[src/rtl/vector_logic_controller.sv]
// Purpose: sequences a SIZE_IN-element bitwise logic op (AND..PASS) over requested A/B operand pairs.
// Latency: result 1 cycle after the pair completes; READY or next request 2 cycles after; >= 3 cycles/element.
// Backpressure: operands are pulled with a one-cycle DATA_ENABLE request; the engine waits indefinitely in INPUT.
// Optional build macro VECTOR_LOGIC_ERROR_EN adds the ERROR output (zero-size start, duplicate operand enable).
module vector_logic_controller #(
    parameter int DATA_SIZE    = 64,
    parameter int CONTROL_SIZE = 64
) (
    input  logic                    CLK,
    input  logic                    RST,
    input  logic                    START,
    output logic                    READY,
    input  logic [2:0]              OPCODE_IN,
    input  logic [CONTROL_SIZE-1:0] SIZE_IN,
    input  logic                    DATA_A_IN_ENABLE,
    input  logic                    DATA_B_IN_ENABLE,
    input  logic [DATA_SIZE-1:0]    DATA_A_IN,
    input  logic [DATA_SIZE-1:0]    DATA_B_IN,
    output logic                    DATA_ENABLE,
    output logic                    DATA_OUT_ENABLE,
    output logic [CONTROL_SIZE-1:0] INDEX_OUT,
    output logic [DATA_SIZE-1:0]    DATA_OUT
`ifdef VECTOR_LOGIC_ERROR_EN
    ,
    output logic                    ERROR
`endif
);

    typedef enum logic [1:0] {
        IDLE  = 2'd0,
        INPUT = 2'd1,
        ENDER = 2'd2,
        NEXT  = 2'd3
    } state_t;

    state_t                    state;
    state_t                    state_nxt;

    logic [CONTROL_SIZE-1:0]   size_r;
    logic [CONTROL_SIZE-1:0]   index_r;
    logic [2:0]                opcode_r;
    logic [DATA_SIZE-1:0]      a_r;
    logic [DATA_SIZE-1:0]      b_r;
    logic                      a_vld;
    logic                      b_vld;

    logic                      ready_nxt;
    logic                      data_enable_nxt;
    logic                      data_out_enable_nxt;

    logic                      in_input;
    logic                      a_take;
    logic                      b_take;
    logic                      pair_done;
    logic                      last_elem;
    logic [DATA_SIZE-1:0]      a_eff;
    logic [DATA_SIZE-1:0]      b_eff;
    logic [DATA_SIZE-1:0]      result;

    // Bitwise operation selected by the latched opcode; NOT and PASS look at A only.
    function automatic logic [DATA_SIZE-1:0] apply_op(input logic [2:0]           op,
                                                      input logic [DATA_SIZE-1:0] a,
                                                      input logic [DATA_SIZE-1:0] b);
        logic [DATA_SIZE-1:0] r;
        case (op)
            3'd0:    r = a & b;
            3'd1:    r = a | b;
            3'd2:    r = a ^ b;
            3'd3:    r = ~(a ^ b);
            3'd4:    r = ~(a & b);
            3'd5:    r = ~(a | b);
            3'd6:    r = ~a;
            default: r = a;
        endcase
        return r;
    endfunction

    // An operand already held keeps precedence: a repeat enable for it never overwrites it.
    always_comb begin
        in_input  = (state == INPUT);
        a_take    = in_input && DATA_A_IN_ENABLE && !a_vld;
        b_take    = in_input && DATA_B_IN_ENABLE && !b_vld;
        pair_done = (a_vld || DATA_A_IN_ENABLE) && (b_vld || DATA_B_IN_ENABLE);
        a_eff     = a_vld ? a_r : DATA_A_IN;
        b_eff     = b_vld ? b_r : DATA_B_IN;
        result    = apply_op(opcode_r, a_eff, b_eff);
        // size_r is never zero once a vector is running, so size_r-1 cannot underflow here.
        last_elem = (index_r == (size_r - CONTROL_SIZE'(1)));
    end

    // State register.
    always_ff @(posedge CLK or negedge RST) begin
        if (!RST) begin
            state <= IDLE;
        end else begin
            state <= state_nxt;
        end
    end

    // Next-state decode and next values of the one-cycle pulse outputs.
    always_comb begin
        state_nxt           = state;
        ready_nxt           = 1'b0;
        data_enable_nxt     = 1'b0;
        data_out_enable_nxt = 1'b0;
        case (state)
            IDLE: begin
                if (START) begin
                    if (SIZE_IN == '0) begin
                        ready_nxt = 1'b1;
                    end else begin
                        state_nxt       = INPUT;
                        data_enable_nxt = 1'b1;
                    end
                end
            end
            INPUT: begin
                if (pair_done) begin
                    state_nxt           = ENDER;
                    data_out_enable_nxt = 1'b1;
                end
            end
            ENDER: begin
                state_nxt       = NEXT;
                ready_nxt       = last_elem;
                data_enable_nxt = !last_elem;
            end
            NEXT: begin
                state_nxt = last_elem ? IDLE : INPUT;
            end
            default: begin
                state_nxt = IDLE;
            end
        endcase
    end

    // Pulse outputs are registered so they are glitch-free single-cycle strobes.
    always_ff @(posedge CLK or negedge RST) begin
        if (!RST) begin
            READY           <= 1'b0;
            DATA_ENABLE     <= 1'b0;
            DATA_OUT_ENABLE <= 1'b0;
        end else begin
            READY           <= ready_nxt;
            DATA_ENABLE     <= data_enable_nxt;
            DATA_OUT_ENABLE <= data_out_enable_nxt;
        end
    end

    // Run context, operand capture, element index and held result.
    always_ff @(posedge CLK or negedge RST) begin
        if (!RST) begin
            size_r    <= '0;
            opcode_r  <= '0;
            index_r   <= '0;
            a_r       <= '0;
            b_r       <= '0;
            a_vld     <= 1'b0;
            b_vld     <= 1'b0;
            DATA_OUT  <= '0;
            INDEX_OUT <= '0;
        end else begin
            if ((state == IDLE) && START) begin
                size_r   <= SIZE_IN;
                opcode_r <= OPCODE_IN;
                index_r  <= '0;
            end
            if (a_take) begin
                a_r   <= DATA_A_IN;
                a_vld <= 1'b1;
            end
            if (b_take) begin
                b_r   <= DATA_B_IN;
                b_vld <= 1'b1;
            end
            if (in_input && pair_done) begin
                DATA_OUT  <= result;
                INDEX_OUT <= index_r;
            end
            if (state == ENDER) begin
                a_vld <= 1'b0;
                b_vld <= 1'b0;
            end
            if ((state == NEXT) && !last_elem) begin
                index_r <= index_r + CONTROL_SIZE'(1);
            end
        end
    end

`ifdef VECTOR_LOGIC_ERROR_EN
    logic error_nxt;

    // Flag a zero-length start or a repeat enable for an operand that is already held.
    always_comb begin
        error_nxt = ((state == IDLE) && START && (SIZE_IN == '0)) ||
                    (in_input && ((DATA_A_IN_ENABLE && a_vld) || (DATA_B_IN_ENABLE && b_vld)));
    end

    // ERROR is a one-cycle registered pulse.
    always_ff @(posedge CLK or negedge RST) begin
        if (!RST) begin
            ERROR <= 1'b0;
        end else begin
            ERROR <= error_nxt;
        end
    end
`endif

endmodule

[config.mk]
export PLATFORM = ihp-sg13g2
export DESIGN_NAME = vector_logic_controller
export DESIGN_NICKNAME = d
export VERILOG_FILES = /design/src/rtl/vector_logic_controller.sv
export SDC_FILE = /design/constraint.sdc
export NUM_CORES = 1
export LEC_CHECK = 0
export BUFFER_PORTS_ARGS = -buffer_cell sg13g2_buf_2
export CAP_MARGIN = 30
export CORE_AREA = 25 25 296 352
export DETAILED_ROUTE_END_ITERATION = 10
export DIE_AREA = 0 0 321 377
export HOLD_SLACK_MARGIN = 0.02
export PLACE_DENSITY = 0.78
export SYNTH_ARGS = -nofsm -noshare
export SYNTH_HDL_FRONTEND = slang
export SYNTH_SLANG_ARGS = --single-unit
[constraint.sdc]
create_clock -name CLK -period 2.6 [get_ports CLK]
set_clock_uncertainty 0.2 [all_clocks]
set_input_delay 0.52 -clock CLK [delete_from_list [all_inputs] [get_ports CLK]]
set_output_delay 0.52 -clock CLK [all_outputs]
set_load 0.01 [all_outputs]
==> results.py, run 1 <==
metrics = {
    "global_routing": {
        "grt_max_degree": 9,
        "grt_first_pass_wirelength_um": 165900,
        "grt_pass1_vias": 22110,
        "grt_overflow": 0,
        "antenna_found_initial": 0,
        "grtUsageTotal_pct": 11.65,
    },
    "setup_path": {
        "start_kind": "flip-flop",
        "worstPathRequired_ns": 2.57,
        "path_max_fanout": 8,
        "cp-end-kind": "flip-flop",
        "crit_type": "reg -> reg",
        "worst_ep_arrival_time_ns": 2.71,
    },
    "outcome": {
        "violations": "setup timing",
        "status": "finished, violations left",
    },
    "drt": {
        "drt_iter0_drc": 1595,
        "drt-total-wl_um": 112100,
        "route.detailed.drc": 0,
        "drt_pass1_iterations": 5,
        "wl_per_cell_um": 34.26,
        "viasPerCell": 6.918,
        "via_count": 22640,
        "ant_nets": 0,
    },
    "pwr": {
        "clockPowerShare_pct": 17.9,
        "ir_drop_mv": 15.86,
        "seqPwrFrac_pct": 39.5,
        "leakage_nw": 2563,
        "power_density_nw_per_um2": 580.7,
        "p_comb_share_pct": 42.5,
        "power_switching_w": 0.009952,
        "p_sw_share_pct": 32.11,
        "power.internal_w": 0.02104,
    },
    "sta": {
        "layout_setup_ws_ns": -0.1448,
        "whs_ns": 0.1131,
        "grt_setup_unrepaired": "yes",
        "fmax_mhz": 364.3,
        "finalMaxSlewViolations": 0,
        "finalCriticalPeriod_ns": 2.745,
        "drv_fanout": 0,
        "slew_headroom_pct": 79.10,
        "finalHoldViolCount": 0,
        "worstMarginPinSlew_ns": 0.5240,
        "finalSetupViolCount": 65,
        "period_share_pct": 105.6,
    },
    "synth": {
        "synth_compound_area_share_pct": 11.17,
        "ys_ff_latch": 394,
        "syn_nets": 3051,
        "ys_seq_area_share_pct": 41.15,
        "yosysWarnings": 1,
        "yosys.area_share.simple_pct": 14.41,
        "syn_avg_cell_area_um2": 16.45,
        "ys_types": 34,
        "synth_comb_area_leader": "multiplexers",
        "syn_inst": 2851,
        "synth_area_um2": 46910,
        "synth.area.mux_share_pct": 21.54,
        "synthXorXnorAreaFrac_pct": 3.868,
    },
    "cts": {
        "cts_inserted_buffers": 59,
        "htree_levels": 3,
        "clk_latency_ns": 0.29,
        "cts_root_buf": "buf_16",
        "cts.sinks": 394,
        "cts_hold_buf": 0,
        "clk_pin_slew_ns": 0.03,
        "cts_tree": "done",
        "cts_buffer_depth": 3,
    },
    "floorplan": {
        "fp.dieW_um": 321,
        "fp-row-count": 86,
        "ioPinCount": 331,
        "dieArea_um2": 121000,
        "die_h_um": 377,
        "start_util_pct": 53.40,
        "core_um2": 87850,
        "n_tap_cell": 0,
    },
    "finish": {
        "fin_util_pct": 60.75,
        "nets": 3467,
        "area_growth_pct": 13.77,
        "drive_gt1_share_pct": 15.10,
        "layout.area.seq_um2": 19310,
        "diodes": 0,
        "fillers": 4261,
        "multi_input_area_um2": 23990,
    },
    "placed_design": {
        "dp_hpwl_um": 89340,
        "buffer_ports.inserted": 330,
        "gp_congestion": 0.5880,
    },
    "flow_run": {
        "max_cap_viol_count": 0,
    },
    "hold_path": {
        "hold_path.class": "reg -> reg",
    },
}
==> synthesized netlist by cell type, drive strengths merged <==
master / n / area, um^2
mux2: 557 / 10110
buf: 412 / 3382
dfrbpq: 394 / 19300
a21oi: 358 / 3253
nor2: 271 / 1974
o21ai: 182 / 1651
nand2: 112 / 816.5
xnor2: 100 / 1452
inv: 56 / 304.8
nor4: 54 / 707.6
nor3: 47 / 469.9
nand4: 46 / 500.8
nand3: 42 / 381.0
and2: 25 / 226.8
nor2b: 25 / 226.8
xor2: 25 / 362.9
or3: 24 / 304.8
nand3b: 22 / 279.4
and3: 19 / 241.3
and4: 18 / 261.3
nand2b: 17 / 154.2
or2: 11 / 99.79
a21o: 10 / 127.0
a221oi: 10 / 145.2
or4: 8 / 116.1
a22oi: 6 / 65.09
==> sequential cells by signal, indices dropped and copies added (netlist names) <==
name             flops
b_r                 64
a_r                 64
DATA_ENABLE          1
DATA_OUT_ENABLE      1
index_r             64
DATA_OUT            64
a_vld                1
opcode_r             3
INDEX_OUT           64
b_vld                1
READY                1
state                2
size_r              64
==> per-stage QoR <==
step	TNS, ns	instances	total power, W	instance area, um^2	setup WS, ns
after global routing	-13.41	3272	0.03248	53370	-0.2711
after detailed placement	-4.340	3170	0.02503	49750	-0.1543
after global placement	-0.1071	3169	0.02426	49740	-0.01982
final	-5.316	3272	0.03100	53370	-0.1448
after floorplan	0	2851	0.02194	46910	0.1435
after CTS	0	3257	0.03072	52960	0.0007447
==> final timing paths <==
| check | slack, ns | cells past startpoint | endpoint | from |
|---|---|---|---|---|
| max | -0.14 | 15 | index_r[14] | size_r[1] |
| min | 0.11 | 1 | DATA_OUT[6] | DATA_OUT[6] |
| max reg2reg | -0.14 | 15 | index_r[14] | size_r[1] |
| min reg2reg | 0.11 | 1 | DATA_OUT[6] | DATA_OUT[6] |
| max in group asynchronous | 0.87 | 5 | a_r[47] | RST |
| min in group asynchronous | 0.26 | 1 | INDEX_OUT[19] | RST |
==> placed cells by master (no fill, tap or decap), types with 16 or more instances in the layout <==
master and n:
nand3b_1 22, nor3_1 38, nand2_1 111, buf_1 373
buf_8 19, a21oi_1 357, nor4_1 39, xnor2_1 100
and2_1 25, buf_2 358, nand4_1 46, o21ai_1 182
nand2b_1 17, buf_16 70, xor2_1 25, dfrbpq_1 390
or3_1 24, inv_1 56, nor2_1 269, nor2b_1 25
nand3_1 42, mux2_1 557, and3_1 19, and4_1 16
==> cells by family (layout without fill, tap and decap cells) <==
kind of cell | count (synthesis) | after routing
AOI/OAI and AO/OA | 566 | 566
and+or+nand+nor | 741 | 741
xor gates and xnor gates | 125 | 125
DFF | 394 | 394
buffers and inverters | 468 | 889
muxes | 557 | 557
==> worst max-delay path, stage by stage, from the launching register on <==
cell and delay, ns:
dfrbpq_2 0.19, or4_1 0.22, or4_1 0.26, buf_8 0.10, nor4_2 0.13, nand4_1 0.17, buf_1 0.11, a221oi_1 0.16
nand4_1 0.23, nor4_2 0.17, nand4_1 0.13, buf_4 0.16, buf_1 0.10, a21oi_2 0.09, buf_8 0.11, a21o_1 0.10
==> cell type report <==
type                       count  share of cell area (%)
timing repair buffer         767                   12.69
multi-input combinational   1989                   44.95
sequential                   394                   36.18
inverter                      56                  0.5711
clock buffer                  66                   5.609
==> per-layer routing <==
metal | vias to the layer above | wire length (um) | global-route usage [%]
Metal1 | 10990 | - | -
Metal2 | 10590 | 52780 | 27.13
Metal3 | 1046 | 52680 | 19.48
Metal4 | 18 | 6532 | 0.7392
Metal5 | - | 102 | 0
==> power by group through the flow <==
stage | sequential (W) | clock (W) | combinational [W]
2_1_floorplan | 0.0119 | 0 | 0.0100
3_3_place_gp | 0.0122 | 0 | 0.0121
3_5_place_dp | 0.0123 | 0 | 0.0128
4_1_cts | 0.0122 | 0.00556 | 0.0129
5_1_grt | 0.0124 | 0.00579 | 0.0143
6_report | 0.0123 | 0.00556 | 0.0132
==> timing repair <==
| action | 4_1_cts | 5_1_grt |
|---|---|---|
| pin swaps | 15 | 20 |
| gates resized for setup | 11 | 34 |
| setup endpoints to repair | 63 | 67 |
| setup buffers | 21 | 16 |
No activity file was read; power rests on OpenSTA's default activity.
==> run 2: changes to the inputs <==
- ABC_AREA: default -> 1
- CAP_MARGIN: 30 -> 20
- CORE_AREA: 25 25 296 352 -> 25 25 289 344
- DIE_AREA: 0 0 321 377 -> 0 0 314 369
- PLACE_DENSITY: 0.78 -> 0.79
==> results.py, run 2 <==
metrics = {
    "cts": {
        "cts_inserted_buffers": 59,
        "htree_levels": 3,
        "cts.sinks": 394,
        "cts_buffer_depth": 3,
        "clk_latency_ns": 0.29,
        "cts_tree": "done",
        "cts_root_buf": "buf_16",
        "clk_pin_slew_ns": 0.03,
    },
    "pwr": {
        "totalPowerFinal_w": 0.03035,
        "ir_drop_mv": 14.13,
        "clockPowerShare_pct": 18.4,
        "p_comb_share_pct": 39.4,
        "leakage_nw": 2198,
        "power_density_nw_per_um2": 549.0,
        "p_sw_share_pct": 31.92,
        "power.internal_w": 0.02066,
        "seqPwrFrac_pct": 42.2,
        "power_switching_w": 0.009689,
    },
    "synth": {
        "ys_types": 30,
        "syn_avg_cell_area_um2": 14.66,
        "synth_flop_cell": "dfrbpq_1",
        "synth_most_common_cell": "nand2_1",
        "yosysWarnings": 1,
        "ys_top_cells_by_count": "nand2_1 (625), dfrbpq_1 (394), nand3_1 (261), o21ai_1 (259), mux2_1 (254)",
        "yosysTopAreaCell": "dfrbpq_1",
        "synth_area_um2": 44630,
        "syn_inst": 3045,
        "synthTopCellsByArea": "dfrbpq_1 (43%), mux2_1 (10%), nand2_1 (10%)",
        "synth_top_area_share_pct": 43.25,
        "syn_nets": 3245,
        "ys_ff_latch": 394,
        "ys_seq_area_share_pct": 43.25,
    },
    "flow_run": {
        "max_cap_viol_count": 0,
    },
    "drt": {
        "viasPerCell": 6.044,
        "drt_pass1_iterations": 5,
        "drt_iter0_drc": 1466,
        "via_count": 24250,
        "drt-total-wl_um": 110200,
        "route.detailed.drc": 0,
        "ant_nets": 0,
        "wl_per_cell_um": 27.48,
    },
    "setup_path": {
        "crit_top_cell": "nor3_2",
        "start_kind": "flip-flop",
        "max_stage_delay_ns": 0.20,
        "worst_ep_arrival_time_ns": 5.48,
        "worstPathRequired_ns": 2.56,
        "path_max_fanout": 6,
        "cp-end-kind": "flip-flop",
        "cp_slowest_cell": "nand4_1",
        "crit_type": "reg -> reg",
    },
    "finish": {
        "final_common_cell": "buf_1",
        "drive_gt1_share_pct": 13.86,
        "layout_common_cells": "buf_1 (745), nand2_1 (617), dfrbpq_1 (392), buf_2 (371), nand3_1 (261)",
        "diodes": 0,
        "fin_util_pct": 66.08,
        "area_growth_pct": 23.87,
        "nets": 4207,
        "final_area_um2": 55290,
    },
    "sta": {
        "fmax_mhz": 181.1,
        "finalCriticalPeriod_ns": 5.521,
        "drv_fanout": 0,
        "slew_headroom_pct": 79.60,
        "worstMarginPinSlew_ns": 0.5114,
        "finalMaxSlewViolations": 0,
        "whs_ns": 0.08457,
        "period_share_pct": 212.3,
        "grt_setup_unrepaired": "yes",
        "layout_setup_ws_ns": -2.921,
        "finalHoldViolCount": 0,
        "finalSetupViolCount": 67,
    },
    "floorplan": {
        "dieArea_um2": 115900,
        "fp-row-count": 84,
        "fp.dieW_um": 314,
        "n_tap_cell": 0,
        "ioPinCount": 331,
        "die_h_um": 369,
        "core_um2": 83670,
        "start_util_pct": 53.34,
    },
    "placed_design": {
        "dp_hpwl_um": 80140,
        "buffer_ports.inserted": 330,
        "place_area_um2": 49960,
        "gp_congestion": 0.5791,
    },
    "global_routing": {
        "antenna_found_initial": 0,
        "grt_overflow": 0,
        "grt_max_degree": 9,
        "grt_pass1_vias": 23660,
        "grtUsageTotal_pct": 11.91,
        "grt_first_pass_wirelength_um": 163900,
    },
    "hold_path": {
        "hold_path.class": "reg -> reg",
    },
    "outcome": {
        "status": "finished, violations left",
        "violations": "setup timing",
    },
}
[run 2: metal layers]
| layer | global-route usage, % | routed length (um) |
|---|---|---|
| Metal5 | 0 | 26 |
| Metal4 | 0.6599 | 6497 |
| Metal3 | 19.88 | 51080 |
| Metal2 | 27.89 | 52640 |
[run 2: final timing paths]
kind / end / from / slack, ns / cells after the start
setup / recovery: index_r[23] / size_r[0] / -2.92 / 40
hold / removal: DATA_OUT[51] / DATA_OUT[51] / 0.08 / 2
setup reg to reg: index_r[23] / size_r[0] / -2.92 / 40
hold reg to reg: DATA_OUT[51] / DATA_OUT[51] / 0.08 / 2
max in group asynchronous: INDEX_OUT[33] / RST / 1.18 / 4
min in group asynchronous: a_r[43] / RST / 0.48 / 2
[run 2: power groups by stage]
stage,clock (W),sequential (W),combinational (W)
floorplan,0,0.0125,0.00836
global placement,0,0.0128,0.0111
detailed placement,0,0.0128,0.0113
CTS,0.00557,0.0128,0.0115
global route,0.00580,0.0130,0.0131
finish,0.00558,0.0128,0.0120
[run 2: what timing repair did]
action | CTS | global route
setup buffers | 185 | 48
hold endpoints to repair | 0 | 0
pin swaps | 45 | 82
hold buffers | 0 | 0
gates resized for setup | 19 | 57
endpoints found under the setup margin | 67 | 67
gates cloned | 0 | 0
[run 2: cells by family after synthesis]
family	synth area share [%]
buffers and inverters	8.086
AO/OA/AOI/OAI	7.093
multiplexers	10.33
XOR/XNOR	3.317
flip-flops	43.25
AND/OR/NAND/NOR	27.93
[run 2: metrics by stage]
stage | worst slack [ns] | instances | setup TNS, ns
global placement | -2.342 | 3736 | -153.87
finish | -2.921 | 4012 | -192.11
detailed placement | -2.556 | 3736 | -166.76
floorplan | -2.454 | 3045 | -150.92
CTS | -2.465 | 3986 | -162.94
global route | -3.333 | 4012 | -217.84
[run 2: area by class of cell]
type / instances / area [um^2]
clock buffer: 66 / 2994
fill: 3900 / 28380
inverter: 209 / 1138
multi-input combinational: 2188 / 21810
sequential: 394 / 19310
timing repair buffer: 1155 / 10040
[run 2: critical path: cells and delay by family (launching register included)]
kind / cells / cell delay, ns
buffers and inverters: 9 / 1.00
AND/OR/NAND/NOR: 30 / 3.93
XOR/XNOR: 1 / 0.10
flip-flops: 1 / 0.18
==> run 3: changes to the inputs <==
- CORE_AREA: 25 25 289 344 -> 25 25 433 233
- DIE_AREA: 0 0 314 369 -> 0 0 458 258
==> results.py, run 3 (same netlist as run 2, synthesis figures left out) <==
metrics = {
    "setup_path": {
        "r2r_slack_ns": -2.86,
        "worstPathRequired_ns": 2.56,
        "regToRegStartpoint": "size_r[1]",
        "cp_slowest_cell": "nand4_1",
        "critPathLaunch": "size_r[1]",
        "path_max_fanout": 7,
        "rr_worst_depth": 41,
        "max_stage_delay_ns": 0.21,
        "cp-end-kind": "flip-flop",
        "crit_cells": 41,
        "worst-path-buf-inv": 9,
        "crit_top_cell": "nand4_1",
        "critical-path-top-delay-family": "simple AND/OR/NAND/NOR gates",
        "worst_ep_arrival_time_ns": 5.42,
        "start_kind": "flip-flop",
        "crit_type": "reg -> reg",
    },
    "floorplan": {
        "fp-row-count": 54,
        "dieArea_um2": 118200,
        "start_util_pct": 53.66,
        "die_h_um": 258,
        "ioPinCount": 331,
        "core_um2": 83180,
        "n_tap_cell": 0,
        "fp.dieW_um": 458,
    },
    "sta": {
        "fmax_mhz": 183.2,
        "finalHoldViolCount": 0,
        "layout_setup_ws_ns": -2.858,
        "drv_fanout": 0,
        "grt_setup_unrepaired": "yes",
        "finalCriticalPeriod_ns": 5.458,
        "slew_headroom_pct": 78.19,
        "worstMarginPinSlew_ns": 0.5469,
        "finalMaxSlewViolations": 0,
        "finalSetupViolCount": 67,
        "period_share_pct": 209.9,
        "tns_ns": -187.43,
    },
    "global_routing": {
        "antenna_found_initial": 0,
        "grt_overflow": 0,
        "grt_first_pass_wirelength_um": 165800,
        "grt_pass1_vias": 23590,
        "grtUsageTotal_pct": 11.76,
        "grt_max_degree": 9,
    },
    "cts": {
        "clk_pin_slew_ns": 0.03,
        "cts_inserted_buffers": 59,
        "cts_buffer_depth": 3,
        "clk_latency_ns": 0.29,
        "cts.sinks": 394,
        "cts_hold_buf": 0,
        "cts_root_buf": "buf_16",
        "cts_tree": "done",
        "htree_levels": 3,
    },
    "pwr": {
        "p_sw_share_pct": 32.13,
        "power.internal_w": 0.02067,
        "leakage_nw": 2205,
        "p_comb_share_pct": 39.6,
        "power_switching_w": 0.009786,
        "power_density_nw_per_um2": 567.2,
        "seqPwrFrac_pct": 42.0,
        "clockPowerShare_pct": 18.4,
        "ir_drop_mv": 18.20,
    },
    "outcome": {
        "violations": "setup timing",
        "status": "finished, violations left",
    },
    "hold_path": {
        "hold_path.class": "reg -> reg",
        "whs_path_depth": 2,
        "worstHoldStart": "INDEX_OUT[20]",
    },
    "finish": {
        "layout_common_cells": "nand2_1 (623), buf_1 (580), dfrbpq_1 (394), buf_2 (373), nand3_1 (261)",
        "fillers": 4170,
        "diodes": 0,
        "drive_gt1_share_pct": 14.21,
        "fin_util_pct": 64.56,
        "final_common_cell": "nand2_1",
        "layout.area.seq_um2": 19300,
        "final_area_um2": 53700,
        "nets": 4045,
        "multi_input_area_um2": 21760,
        "area_growth_pct": 20.32,
    },
    "drt": {
        "drt-total-wl_um": 109800,
        "ant_nets": 0,
        "drt_pass1_iterations": 5,
        "viasPerCell": 6.068,
        "wl_per_cell_um": 28.53,
        "drt_iter0_drc": 1534,
        "via_count": 23360,
        "route.detailed.drc": 0,
    },
    "placed_design": {
        "place_area_um2": 50040,
        "gp_congestion": 0.5221,
        "dp_hpwl_um": 87500,
        "buffer_ports.inserted": 330,
    },
    "flow_run": {
        "max_cap_viol_count": 0,
    },
}
==> run 3: worst paths after layout <==
kind	endpoint
max	index_r[63]
min	INDEX_OUT[20]
max reg2reg	index_r[63]
min reg2reg	INDEX_OUT[20]
max in group asynchronous	DATA_OUT[7]
min in group asynchronous	INDEX_OUT[59]
==> run 3: routing by layer <==
layer / part of all wire [%] / track usage [%] / routed length [um]
Metal5: 0.13 / 0 / 145
Metal3: 46 / 19.88 / 50500
Metal4: 4.2 / 0.3741 / 4668
Metal2: 50 / 27.60 / 54520
==> run 3: stage by stage <==
stage | std cells | total power, W | hold WS, ns | worst slack, ns
4_1_cts | 3836 | 0.03024 | 0.08766 | -2.649
5_1_grt | 3850 | 0.03213 | 0.1001 | -3.356
3_3_place_gp | 3738 | 0.02409 | 0.07832 | -2.703
3_5_place_dp | 3738 | 0.02445 | 0.08020 | -2.943
6_report | 3850 | 0.03046 | 0.08477 | -2.858
2_1_floorplan | 3045 | 0.02087 | 0.07886 | -2.454
==> run 3: power by group through the flow <==
stage | registers [W] | logic [W] | clock network [W]
floorplan | 0.0125 | 0.00836 | 0
global placement | 0.0128 | 0.0113 | 0
detailed placement | 0.0128 | 0.0117 | 0
CTS | 0.0128 | 0.0119 | 0.00561
global route | 0.0130 | 0.0133 | 0.00585
finish | 0.0128 | 0.0121 | 0.00560
==> run 3: layout make-up <==
| type | instances | share of cell area, % |
|---|---|---|
| Clock buffer | 66 | 5.575 |
| Inverter | 209 | 2.118 |
| Multi-Input combinational cell | 2188 | 40.53 |
| Sequential cell | 394 | 35.94 |
| Timing Repair Buffer | 993 | 15.84 |
==> run 3: what timing repair did <==
item,in CTS,in global routing
cloned,0,0
setup buffers,32,14
gates resized for setup,24,12
pin swaps,3,5
endpoints found under the setup margin,67,67
endpoints found under the hold margin,0,0
==> run 3: tightest hold or removal path, cell delays in order (launching register included) <==
cell and delay [ns]:
dfrbpq_1 0.17, nand2_1 0.04, o21ai_1 0.04
